--- config.mk ---
export PLATFORM = ihp-sg13g2
export DESIGN_NAME = mem_arbiter
export DESIGN_NICKNAME = d
export VERILOG_FILES = /design/src/rtl/mem_arbiter_pkg.sv /design/src/rtl/mem_arbiter_tag_pipe.sv /design/src/rtl/mem_arbiter.sv
export SDC_FILE = /design/constraint.sdc
export NUM_CORES = 1
export LEC_CHECK = 0
export ABC_AREA = 1
export ABC_CLOCK_PERIOD_IN_PS = 1100
export BUFFER_PORTS_ARGS = -buffer_cell sg13g2_buf_2
export CORE_MARGIN = 20
export CORE_UTILIZATION = 35
export CTS_BUF_LIST = sg13g2_buf_8
export CTS_CLUSTER_DIAMETER = 120
export DETAILED_ROUTE_END_ITERATION = 6
export GPL_ROUTABILITY_DRIVEN = 1
export HOLD_SLACK_MARGIN = 0.08
export PLACE_DENSITY = 0.89
export SLEW_MARGIN = 20
export SYNTH_ARGS = -nofsm -noshare
export SYNTH_HDL_FRONTEND = slang
export SYNTH_SLANG_ARGS = --single-unit
--- constraint.sdc ---
create_clock -name clk -period 1.1 [get_ports clk]
set_clock_uncertainty 0.05 [all_clocks]
set_input_delay 0.11 -clock clk [delete_from_list [all_inputs] [get_ports clk]]
set_output_delay 0.11 -clock clk [all_outputs]
set_load 0.01 [all_outputs]
--- src/rtl/mem_arbiter_pkg.sv ---
// Shared encodings for the cache/memory arbiter: FSM states, owner tags and
// the memory read latency also used by the memory model and cache fill counters.
package mem_arbiter_pkg;

  localparam int MEM_LATENCY_DEF = 4;
  localparam int ADDR_W_DEF      = 16;
  localparam int DATA_W_DEF      = 16;

  typedef enum logic [1:0] {
    IDLE  = 2'd0,
    I_OWN = 2'd1,
    D_OWN = 2'd2
  } arb_state_e;

  typedef enum logic {
    OWNER_I = 1'b0,
    OWNER_D = 1'b1
  } owner_e;

  typedef struct packed {
    logic   vld;
    owner_e owner;
  } tag_t;

  // On a simultaneous request the side that did not own memory last wins.
  function automatic arb_state_e tie_winner(input owner_e last_owner);
    return (last_owner == OWNER_I) ? D_OWN : I_OWN;
  endfunction

endpackage

--- src/rtl/mem_arbiter_tag_pipe.sv ---
// Read-return tag pipeline: one {valid, owner} entry per cycle of memory
// latency, so the tail lines up with the matching mem_data_valid pulse.
module arb_tag_pipe
  import mem_arbiter_pkg::*;
#(
  parameter int DEPTH = MEM_LATENCY_DEF
) (
  input  logic   clk,
  input  logic   rst,
  input  logic   push_vld,
  input  owner_e push_owner,
  output logic   tail_vld,
  output owner_e tail_owner
);

  tag_t [DEPTH-1:0] tag_q;
  tag_t [DEPTH-1:0] tag_d;

  always_comb begin
    tag_d          = tag_q;
    tag_d[0].vld   = push_vld;
    // Invalid slots carry a fixed owner so the pipe never holds stale routing.
    tag_d[0].owner = push_vld ? push_owner : OWNER_I;
    for (int i = 1; i < DEPTH; i++) begin
      tag_d[i] = tag_q[i-1];
    end
  end

  always_ff @(posedge clk or posedge rst) begin
    if (rst) tag_q <= '0;
    else     tag_q <= tag_d;
  end

  assign tail_vld   = tag_q[DEPTH-1].vld;
  assign tail_owner = tag_q[DEPTH-1].owner;

endmodule

--- src/rtl/mem_arbiter.sv ---
// Two-cache front end for the single main-memory port: non-preemptive
// ownership FSM with alternating tie-break, and tagged routing of read returns.
module mem_arbiter
  import mem_arbiter_pkg::*;
#(
  parameter int MEM_LATENCY = MEM_LATENCY_DEF,
  parameter int ADDR_W      = ADDR_W_DEF,
  parameter int DATA_W      = DATA_W_DEF
) (
  input  logic              clk,
  input  logic              rst,
  input  logic              i_mem_read,
  input  logic [ADDR_W-1:0] i_addr,
  output logic              i_grant,
  output logic              i_data_valid,
  input  logic              d_mem_read,
  input  logic              d_mem_write,
  input  logic [ADDR_W-1:0] d_addr,
  input  logic [DATA_W-1:0] d_wdata,
  output logic              d_grant,
  output logic              d_data_valid,
  output logic [DATA_W-1:0] cache_rdata,
  output logic              mem_enable,
  output logic              mem_wr,
  output logic [ADDR_W-1:0] mem_addr,
  output logic [DATA_W-1:0] mem_data_in,
  input  logic [DATA_W-1:0] mem_data_out,
  input  logic              mem_data_valid,
  output logic              protocol_err
);

  arb_state_e state_q, state_d;
  owner_e     last_owner_q, last_owner_d;
  logic       protocol_err_q, protocol_err_d;

  logic       i_req, d_req;
  logic       push_vld;
  owner_e     push_owner;
  logic       tail_vld;
  owner_e     tail_owner;

  assign i_req = i_mem_read;
  assign d_req = d_mem_read | d_mem_write;

  always_comb begin
    state_d        = state_q;
    last_owner_d   = last_owner_q;
    protocol_err_d = protocol_err_q;
    mem_enable     = 1'b0;
    mem_wr         = 1'b0;
    mem_addr       = '0;
    mem_data_in    = '0;

    unique case (state_q)
      IDLE: begin
        if (i_req && d_req) state_d = tie_winner(last_owner_q);
        else if (d_req)     state_d = D_OWN;
        else if (i_req)     state_d = I_OWN;
      end

      I_OWN: begin
        if (i_req) begin
          mem_enable  = 1'b1;
          mem_addr    = i_addr;
          mem_data_in = d_wdata;
        end else begin
          state_d      = IDLE;
          last_owner_d = OWNER_I;
        end
      end

      D_OWN: begin
        if (d_req) begin
          mem_enable  = 1'b1;
          mem_addr    = d_addr;
          // Read and write together is illegal; the write takes the port.
          mem_wr      = d_mem_write;
          mem_data_in = d_wdata;
          if (d_mem_read && d_mem_write) protocol_err_d = 1'b1;
        end else begin
          state_d      = IDLE;
          last_owner_d = OWNER_D;
        end
      end

      default: state_d = IDLE;
    endcase
  end

  always_ff @(posedge clk or posedge rst) begin
    if (rst) begin
      state_q        <= IDLE;
      last_owner_q   <= OWNER_I;
      protocol_err_q <= 1'b0;
    end else begin
      state_q        <= state_d;
      last_owner_q   <= last_owner_d;
      protocol_err_q <= protocol_err_d;
    end
  end

  // Only reads are tagged; writes and idle cycles push an empty slot.
  assign push_vld   = mem_enable & ~mem_wr;
  assign push_owner = (state_q == D_OWN) ? OWNER_D : OWNER_I;

  arb_tag_pipe #(
    .DEPTH (MEM_LATENCY)
  ) u_tag_pipe (
    .clk        (clk),
    .rst        (rst),
    .push_vld   (push_vld),
    .push_owner (push_owner),
    .tail_vld   (tail_vld),
    .tail_owner (tail_owner)
  );

  // A return whose tail slot is empty (e.g. issued before reset) is dropped.
  assign i_data_valid = mem_data_valid & tail_vld & (tail_owner == OWNER_I);
  assign d_data_valid = mem_data_valid & tail_vld & (tail_owner == OWNER_D);

  assign i_grant      = (state_q == I_OWN);
  assign d_grant      = (state_q == D_OWN);
  assign protocol_err = protocol_err_q;
  assign cache_rdata  = mem_data_out;

endmodule

* Word-level counts from Yosys, hierarchy flattened
Cells that the tools add are included.
** Operators by class
- Eq/ne operators :: 5
- Multiplexer cells :: 23
- Bitwise logic cells :: 7
- Reductions and logical operators :: 7
** Operators by type and width (number)
- $mux W16 :: 4
- $pmux W16 S2 :: 2
- $mux W2 :: 6
- $reduce_and A3 Y1 :: 3
- $mux W1 :: 8
- $pmux W2 S3 :: 1
- $and A1 B1 Y1 :: 4
- $ne A2 B2 Y1 const B :: 2
- $ne A4 B4 Y1 const B :: 1
- $pmux W1 S2 :: 2
- $eq A2 B1 Y1 const B :: 1
- $eq A2 B2 Y1 const B :: 1
- $logic_and A1 B1 Y1 :: 2
- $logic_not A2 Y1 :: 1
- $not A1 Y1 :: 2
- $reduce_bool A2 Y1 :: 1
- $or A1 B1 Y1 :: 1
** Storage, ports and cells
- Flip-flop bits (word level) :: 12
- Bits of input ports :: 70
- Output and inout bits :: 55

* Logic depth before layout (Yosys ltp)
Gate-level depths: netlist of run 1.
- Word-level depth :: 6
- Mapped depth :: 7
- Gate-level depth less buffers :: 7

* By module
A second synthesis of run 1 with hierarchy kept.
** Second synthesis, totals
- Cell total of the unflattened synthesis :: 132
- Area, all modules :: 1576.7 um^2
** Modules (own cells, without submodules)
- mem_arbiter :: instances 1, cells each 121, area an instance 1161.2 um^2, sequential area each 196.0 um^2
- arb_tag_pipe :: instances 1, cells each 11, area an instance 415.5 um^2, sequential area each 391.9 um^2

* Worst setup path after synthesis of run 1
OpenSTA, ideal clock, no wires.
- Path kind :: register -> output
- Start point :: register state_q[0]
- End point :: output mem_data_in[10]
- Data arrival time :: 0.713 ns
- Required time :: 0.940 ns
- Path slack :: 0.227 ns
- Cell stages (with the launch flop) :: 7
- Path buffers :: 1
- Cell sequence :: dfrbpq_1 -> inv_2 -> nand2_2 -> nor2_2 -> nor2_2 -> buf_8 -> nor2b_1
** On the way
- Cells in the longest elaborated chain, start to end :: 2
- Elaborated cells on any way between the ends :: 3
- Classes of those cells :: eq/ne (2); mux (1)
** RTL lines
- start: declaration :: RTL line mem_arbiter.sv:32 : arb_state_e state_q, state_d;
- start signal: assignment :: RTL line mem_arbiter.sv:96 : state_q <= state_d;
- $eq A2 B2 Y1 or $eq A2 B1 Y1 (tied branches) :: RTL line mem_arbiter.sv:54 : unique case (state_q)
- $pmux W16 S2 * :: RTL line mem_arbiter.sv:54
- end: declaration :: RTL line mem_arbiter.sv:26 : output logic [DATA_W-1:0] mem_data_in,
Every way passes the cells marked *; elsewhere a longest branch is shown, timed or not.

* Worst setup path in the final report of run 1
- Start point :: register state_q[0]
- End point :: output mem_addr[8]
** On the way
- Cells in the longest elaborated chain, start to end :: 2
- Elaborated cells on any way between the ends :: 3
- Classes of those cells :: eq/ne (2); mux (1)
** RTL lines
- $eq A2 B2 Y1 or $eq A2 B1 Y1 (tied branches) :: RTL line mem_arbiter.sv:54
- $pmux W16 S2 * :: RTL line mem_arbiter.sv:54
- end: declaration :: RTL line mem_arbiter.sv:25 : output logic [ADDR_W-1:0] mem_addr,
Marks and branches as above.

==> flow_summary.ini, run 1 <==
[outcome]
status = finished clean

[routing]
routed_wl_microns = 5110
avgViaCountPerCell = 4.58
drt-metal2-wl_microns = 2410
dr_total_vias = 1012
wl_metal4_microns = 44
drc_errors = 0
first_pass_iters = 4
first_iter_violations = 19
ant_nets = 0
highest_layer = Metal4
wl_per_cell_microns = 23.1
wl_metal3_microns = 2660

[sta]
relSlewSlack = 0.927
period_needed_ps = 1070
hold_viol_final = 0
drv_fanout = 0
setup_viol = 0
fin_ws_ps = 29.1
slew_viol_final = 0
rsz0062_at_grt = true
timing.fmax_mhz = 934
whs_ps = 143
min_period_over_period = 0.974
fin_setup_tns_ps = 0
worst_slew_pin_slew_ps = 183

[cts]
cts.htree.levels = 1
clkSlewWorstSetupHoldPaths_ps = 30
cts_tree = done
clk_latency_ps = 130
cts_buffer_depth = 2
root_buffer = buf_8
cts_buffers = 3
clock-sinks = 12

[logic_synthesis]
yosys.area.top_type_share = 0.386
synthesis.nets = 201
synth_warnings = 1
syn_avg_cell_area_sq_um = 11.6
yosysMostFrequentCell = inv_1
synth_flop_cell = dfrbpq_1
synth.distinct_cells = 17
synth_common_cells = inv_1, nand2_1, o21ai_1
synth_area_leaders = dfrbpq_1, o21ai_1, nand2_1
syn_area_sq_um = 1520
syn_inst = 131
synth_top_area_cell = dfrbpq_1
ys_seq_area_frac = 0.386
ys_ff_latch = 12

[grt]
grt_pass1_vias = 962
track_usage = 0.0606
overflow = 0
antenna_found_initial = 0
grt_max_degree = 9
grt_pass1_wl_microns = 7040

[critical_path]
crit_buf_inv = 4
cp-startpoint = state_q[0]
path_class = reg2out
r2r_end = u_tag_pipe.tag_d[2]
critPathMaxStageDelay_ps = 190
path_cells = inv_2 -> nand2_2 -> nor2_2 -> buf_8 -> buf_4 -> nand2_1 -> o21ai_1 -> buf_2
crit_path_end_kind = primary output
arrival_ps = 910
required_ps = 940
critical_path_depth = 8
r2r_cells = 8
cp_slowest_cell = dfrbpq_2
crit_family = buffers and inverters
cp-start-kind = flip-flop
r2r_start = state_q[1]
critical_path.max_fanout = 6
ff2ff_setup_slack_ps = 210

[power]
p_sw_frac = 0.306
pwr-share-comb = 0.481
power_frac_clock = 0.134
switching_power_mw = 0.684
seq_power_share = 0.385
leakage_nw = 113
power_density_nw_per_um2 = 900
ir_drop_mv = 5.95
p_int_mw = 1.55

[floorplanning]
design.core.area_sq_um = 3980
die_h_microns = 106
fp.dieArea_sq_um = 11200
dieWidth_microns = 106
tapCellCount = 0
start_util = 0.383
fp-row-count = 16
ios = 125

[placement]
gp_congestion = 0.620
post_dp_cell_area_sq_um = 2280
hpwl_microns = 4400
place_ws_ps = 70.6
port_buffers = 92

[final_layout]
postLayoutCellArea_sq_um = 2480
layout.nets = 293
fillers = 225
layout-drive-gt1-share = 0.552
syn2layout_area_growth_pct = 63.2
final-seq-area_sq_um = 591
n_antenna_cell = 0
multi_input_area_sq_um = 648

[flow_run]
cap_violations = 0

[worst_hold_path]
hold_end = protocol_err
hold_depth = 2
hold_class = in2reg
hp-start = d_mem_read
## kinds of logic (layout without fill, tap and decap cells)
kind of cell,Yosys count,in the layout,share of synthesized area
and+or+nand+nor,52,52,0.282
DFF,12,12,0.386
AOI/OAI and AO/OA,20,20,0.122
buffers and inverters,47,137,0.210
## through the flow
stage | utilization | cells | power, mW
final | 0.625 | 221 | 2.24
after global routing | 0.625 | 221 | 2.37
after CTS | 0.597 | 217 | 2.10
after detailed placement | 0.574 | 214 | 1.77
after global placement | 0.574 | 214 | 1.75
after floorplan | - | 131 | 1.34
## state kept, by name, summed over array words and instances, names as in the netlist
name / cells
u_tag_pipe.tail_vld: 1
last_owner_q: 1
state_q: 2
u_tag_pipe.tag_d: 6
protocol_err: 1
u_tag_pipe.tail_owner: 1
## how the worst max path moves through the flow
stage	slack (ps)	to
after floorplan	230	mem_data_in[10]
after global placement	100	mem_addr[4]
after detailed placement	70	mem_data_in[11]
after CTS	10	mem_addr[8]
after global routing	-40	mem_data_in[5]
final	30	mem_addr[8]
## per-layer routing
layer,vias up,global-route usage
Metal1,564,-
Metal2,431,0.134
Metal3,17,0.110
Metal4,0,0.000442
Metal5,-,0
## power groups by stage
stage | Clock (mW) | Combinational, mW | Sequential (mW)
after floorplan | 0 | 0.493 | 0.845
after global placement | 0 | 0.900 | 0.851
after detailed placement | 0 | 0.916 | 0.856
after CTS | 0.304 | 0.946 | 0.852
after global routing | 0.326 | 1.17 | 0.874
final | 0.300 | 1.08 | 0.860
## placed cells by master (no fill, tap or decap)
master and n:
nand3_1 3, nand2b_1 1, buf_4 3, buf_1 5
nand2_2 3, inv_2 2, dfrbpq_2 2, inv_4 1
nor2_1 4, a21o_1 1, nand2_1 20, buf_8 6
buf_2 95, nor2b_2 6, a21oi_1 1, nor2_2 4
nor2b_1 11, inv_1 25, o21ai_1 18, dfrbpq_1 10
## final cells by class
cell class / instances / share of cell area
Clock buffer: 3 / 0.0285
Inverter: 28 / 0.0650
Multi-Input combinational cell: 72 / 0.261
Sequential cell: 12 / 0.238
Timing Repair Buffer: 106 / 0.408
## repair_timing
item	CTS	global route
setup buffers	0	4
resized for setup	7	16
pin swaps	0	4
setup endpoints to repair	31	31
hold buffers	0	0
(Power assumes the default switching activity.)
==> run 2, diff against run 1 <==
Settings changed: PLACE_DENSITY 0.89 to 0.88, SYNTH_HIERARCHICAL from default to 1.
==> run 2 against run 1 <==
Net effect: hold slack lost 0.87 ps; non-clock buffer count decreased by 4; first-iteration DRC count is 120% higher; die area up 2.2%; power shrank 5.9%; global-route usage fell by 0.098 points; sequential share of layout area rose by 0.46 points; core utilization fell by 5.6 points; clock-buffer cell count did not move; final area shrank 1.9%; wire length fell by 3.9%; critical path type unchanged.
==> flow_summary.ini, run 2 <==
[grt]
overflow = 0
grtUsagemetal4 = 0
track_usage = 0.0596
grt_pass1_vias = 976
grt_max_degree = 9
grtUsagemetal2 = 0.147
use_metal3 = 0.0980
grt_pass1_wl_microns = 7000
top_usage_layer = Metal2
antenna_found_initial = 0

[logic_synthesis]
ys_seq_area_frac = 0.373
syn_area_sq_um = 1580
yosysMostFrequentCell = inv_1
synth_area_leaders = dfrbpq_1, o21ai_1, nand2_1
yosys.area.top_type_share = 0.373
synthesis.nets = 202
syn_avg_cell_area_sq_um = 11.9
synth_common_cells = inv_1, nand2_1, o21ai_1
synth_flop_cell = dfrbpq_1
ys_ff_latch = 12
synth_warnings = 4
syn_inst = 132
synth_top_area_cell = dfrbpq_1
synth.distinct_cells = 17

[floorplanning]
fp.dieArea_sq_um = 11500
fp-row-count = 17
start_util = 0.368
dieWidth_microns = 107
design.core.area_sq_um = 4290
tapCellCount = 0
die_h_microns = 107
ios = 125

[final_layout]
stdcell_count = 218
final_cell_mix = buf_2, inv_1, nand2_1, o21ai_1, dfrbpq_1
fillers = 252
layout-drive-gt1-share = 0.564
syn2layout_area_growth_pct = 54.5
largest_reg_flops = 6
layout.nets = 290
n_antenna_cell = 0
layout_commonest_cell = buf_2

[routing]
first_pass_iters = 4
drc_errors = 0
routed_wl_microns = 4910
ant_nets = 0
avgViaCountPerCell = 4.43
dr_total_vias = 965
wl_per_cell_microns = 22.5
first_iter_violations = 42

[critical_path]
crit_path_end_kind = primary output
r2r_start = state_q[0]
critical_path.max_fanout = 8
r2r_end = state_q[0]
r2r_cells = 7
crit_top_cell = nor2_2
cp_slowest_cell = dfrbpq_2
ff2ff_setup_slack_ps = 180
arrival_ps = 870
critPathMaxStageDelay_ps = 210
required_ps = 940
path_class = reg2out
path_cells = inv_2 -> nand2_2 -> nor2_2 -> nor2_2 -> buf_4 -> inv_1 -> buf_2
cp-start-kind = flip-flop

[cts]
cts_buffer_depth = 2
cts_tree = done
postCtsHoldBufs = 0
cts_buffers = 3
root_buffer = buf_8
clock-sinks = 12
clkSlewWorstSetupHoldPaths_ps = 30
clk_latency_ps = 120
cts.htree.levels = 1

[sta]
setup_viol = 0
hold_viol_final = 0
drv_fanout = 0
fin_setup_tns_ps = 0
relSlewSlack = 0.919
rsz0062_at_grt = false
min_period_over_period = 0.938
worst_slew_pin_slew_ps = 204
timing.fmax_mhz = 969
whs_ps = 142
period_needed_ps = 1030
slew_viol_final = 0
fin_ws_ps = 67.9

[placement]
gp_congestion = 0.622
dpl.cell_count = 212
port_buffers = 92
place_ws_ps = 95.6
hpwl_microns = 4390

[power]
switching_power_mw = 0.658
p_total_mw = 2.10
seq_power_share = 0.398
power_density_nw_per_um2 = 863
p_int_mw = 1.45
ir_drop_mv = 13.2
power_frac_clock = 0.141
pwr-share-comb = 0.461
p_sw_frac = 0.313
leakage_nw = 134

[outcome]
status = finished clean

[flow_run]
cap_violations = 0

[worst_hold_path]
hold_end = u_tag_pipe/tag_d[5]
hp-start = u_tag_pipe/tag_d[3]
hold_depth = 0
hold_class = reg2reg
==> run 2: changes by cell type in the layout (fill, tap and decap cells not counted), moves of 2 or more <==
cell / previous run / this run
inv_2: 2 / 4
nor2b_2: 6 / 8
buf_8: 6 / 4
nor2b_1: 11 / 9
==> run 2: stage by stage <==
| stage | util | cell area [sq um] |
|---|---|---|
| CTS | 0.557 | 2390 |
| global placement | 0.537 | 2300 |
| finish | 0.568 | 2440 |
| floorplan | - | 1580 |
| detailed placement | 0.537 | 2300 |
| global route | 0.568 | 2440 |
==> run 2: cell type report <==
| class | instances | area, sq um | share of cell area |
|---|---|---|---|
| Multi-Input combinational cell | 71 | 655 | 0.269 |
| Sequential cell | 12 | 591 | 0.243 |
| Inverter | 30 | 171 | 0.0700 |
| Timing Repair Buffer | 102 | 949 | 0.389 |
| Clock buffer | 3 | 70.8 | 0.0290 |
==> run 2: power groups by stage <==
stage | sequential, mW | clock, mW | combinational [mW]
global route | 0.849 | 0.314 | 1.06
CTS | 0.832 | 0.302 | 0.952
detailed placement | 0.836 | 0 | 0.929
floorplan | 0.823 | 0 | 0.529
finish | 0.838 | 0.296 | 0.970
global placement | 0.832 | 0 | 0.918
==> run 2: metal layers <==
metal,share of wire,wire [microns]
Metal3,0.47,2310
Metal5,0,0
Metal2,0.52,2530
Metal4,0.013,66
==> run 2: timing repair <==
item                                    in CTS  in global routing
endpoints found under the setup margin      27                 26
pin swaps                                    0                  2
setup buffers                                0                  3
resized for setup                            5                  6
endpoints found under the hold margin        0                  0
==> run 2: worst max-delay path: cells and delay by family (launching register included) <==
kind / cells / cell delay, ps
buffers and inverters: 4 / 300
DFF: 1 / 210
and+or+nand+nor: 3 / 240
==> run 2: worst max path at each step <==
stage                     startpoint  slack, ps                  end
after floorplan           state_q[1]        190  u_tag_pipe/tag_d[2]
final                     state_q[0]         70           mem_enable
after global placement    state_q[0]        130         mem_addr[14]
after detailed placement  state_q[0]        100  u_tag_pipe/tag_d[2]
after CTS                 state_q[0]         20      mem_data_in[13]
after global routing      state_q[0]          1         mem_addr[10]
==> run 2: cells by family (layout without fill, tap and decap cells) <==
family          Yosys count  after routing  synth area share
compound gates           21             21             0.127
buf+inv                  49            135             0.216
simple gates             50             50             0.284
flops                    12             12             0.373
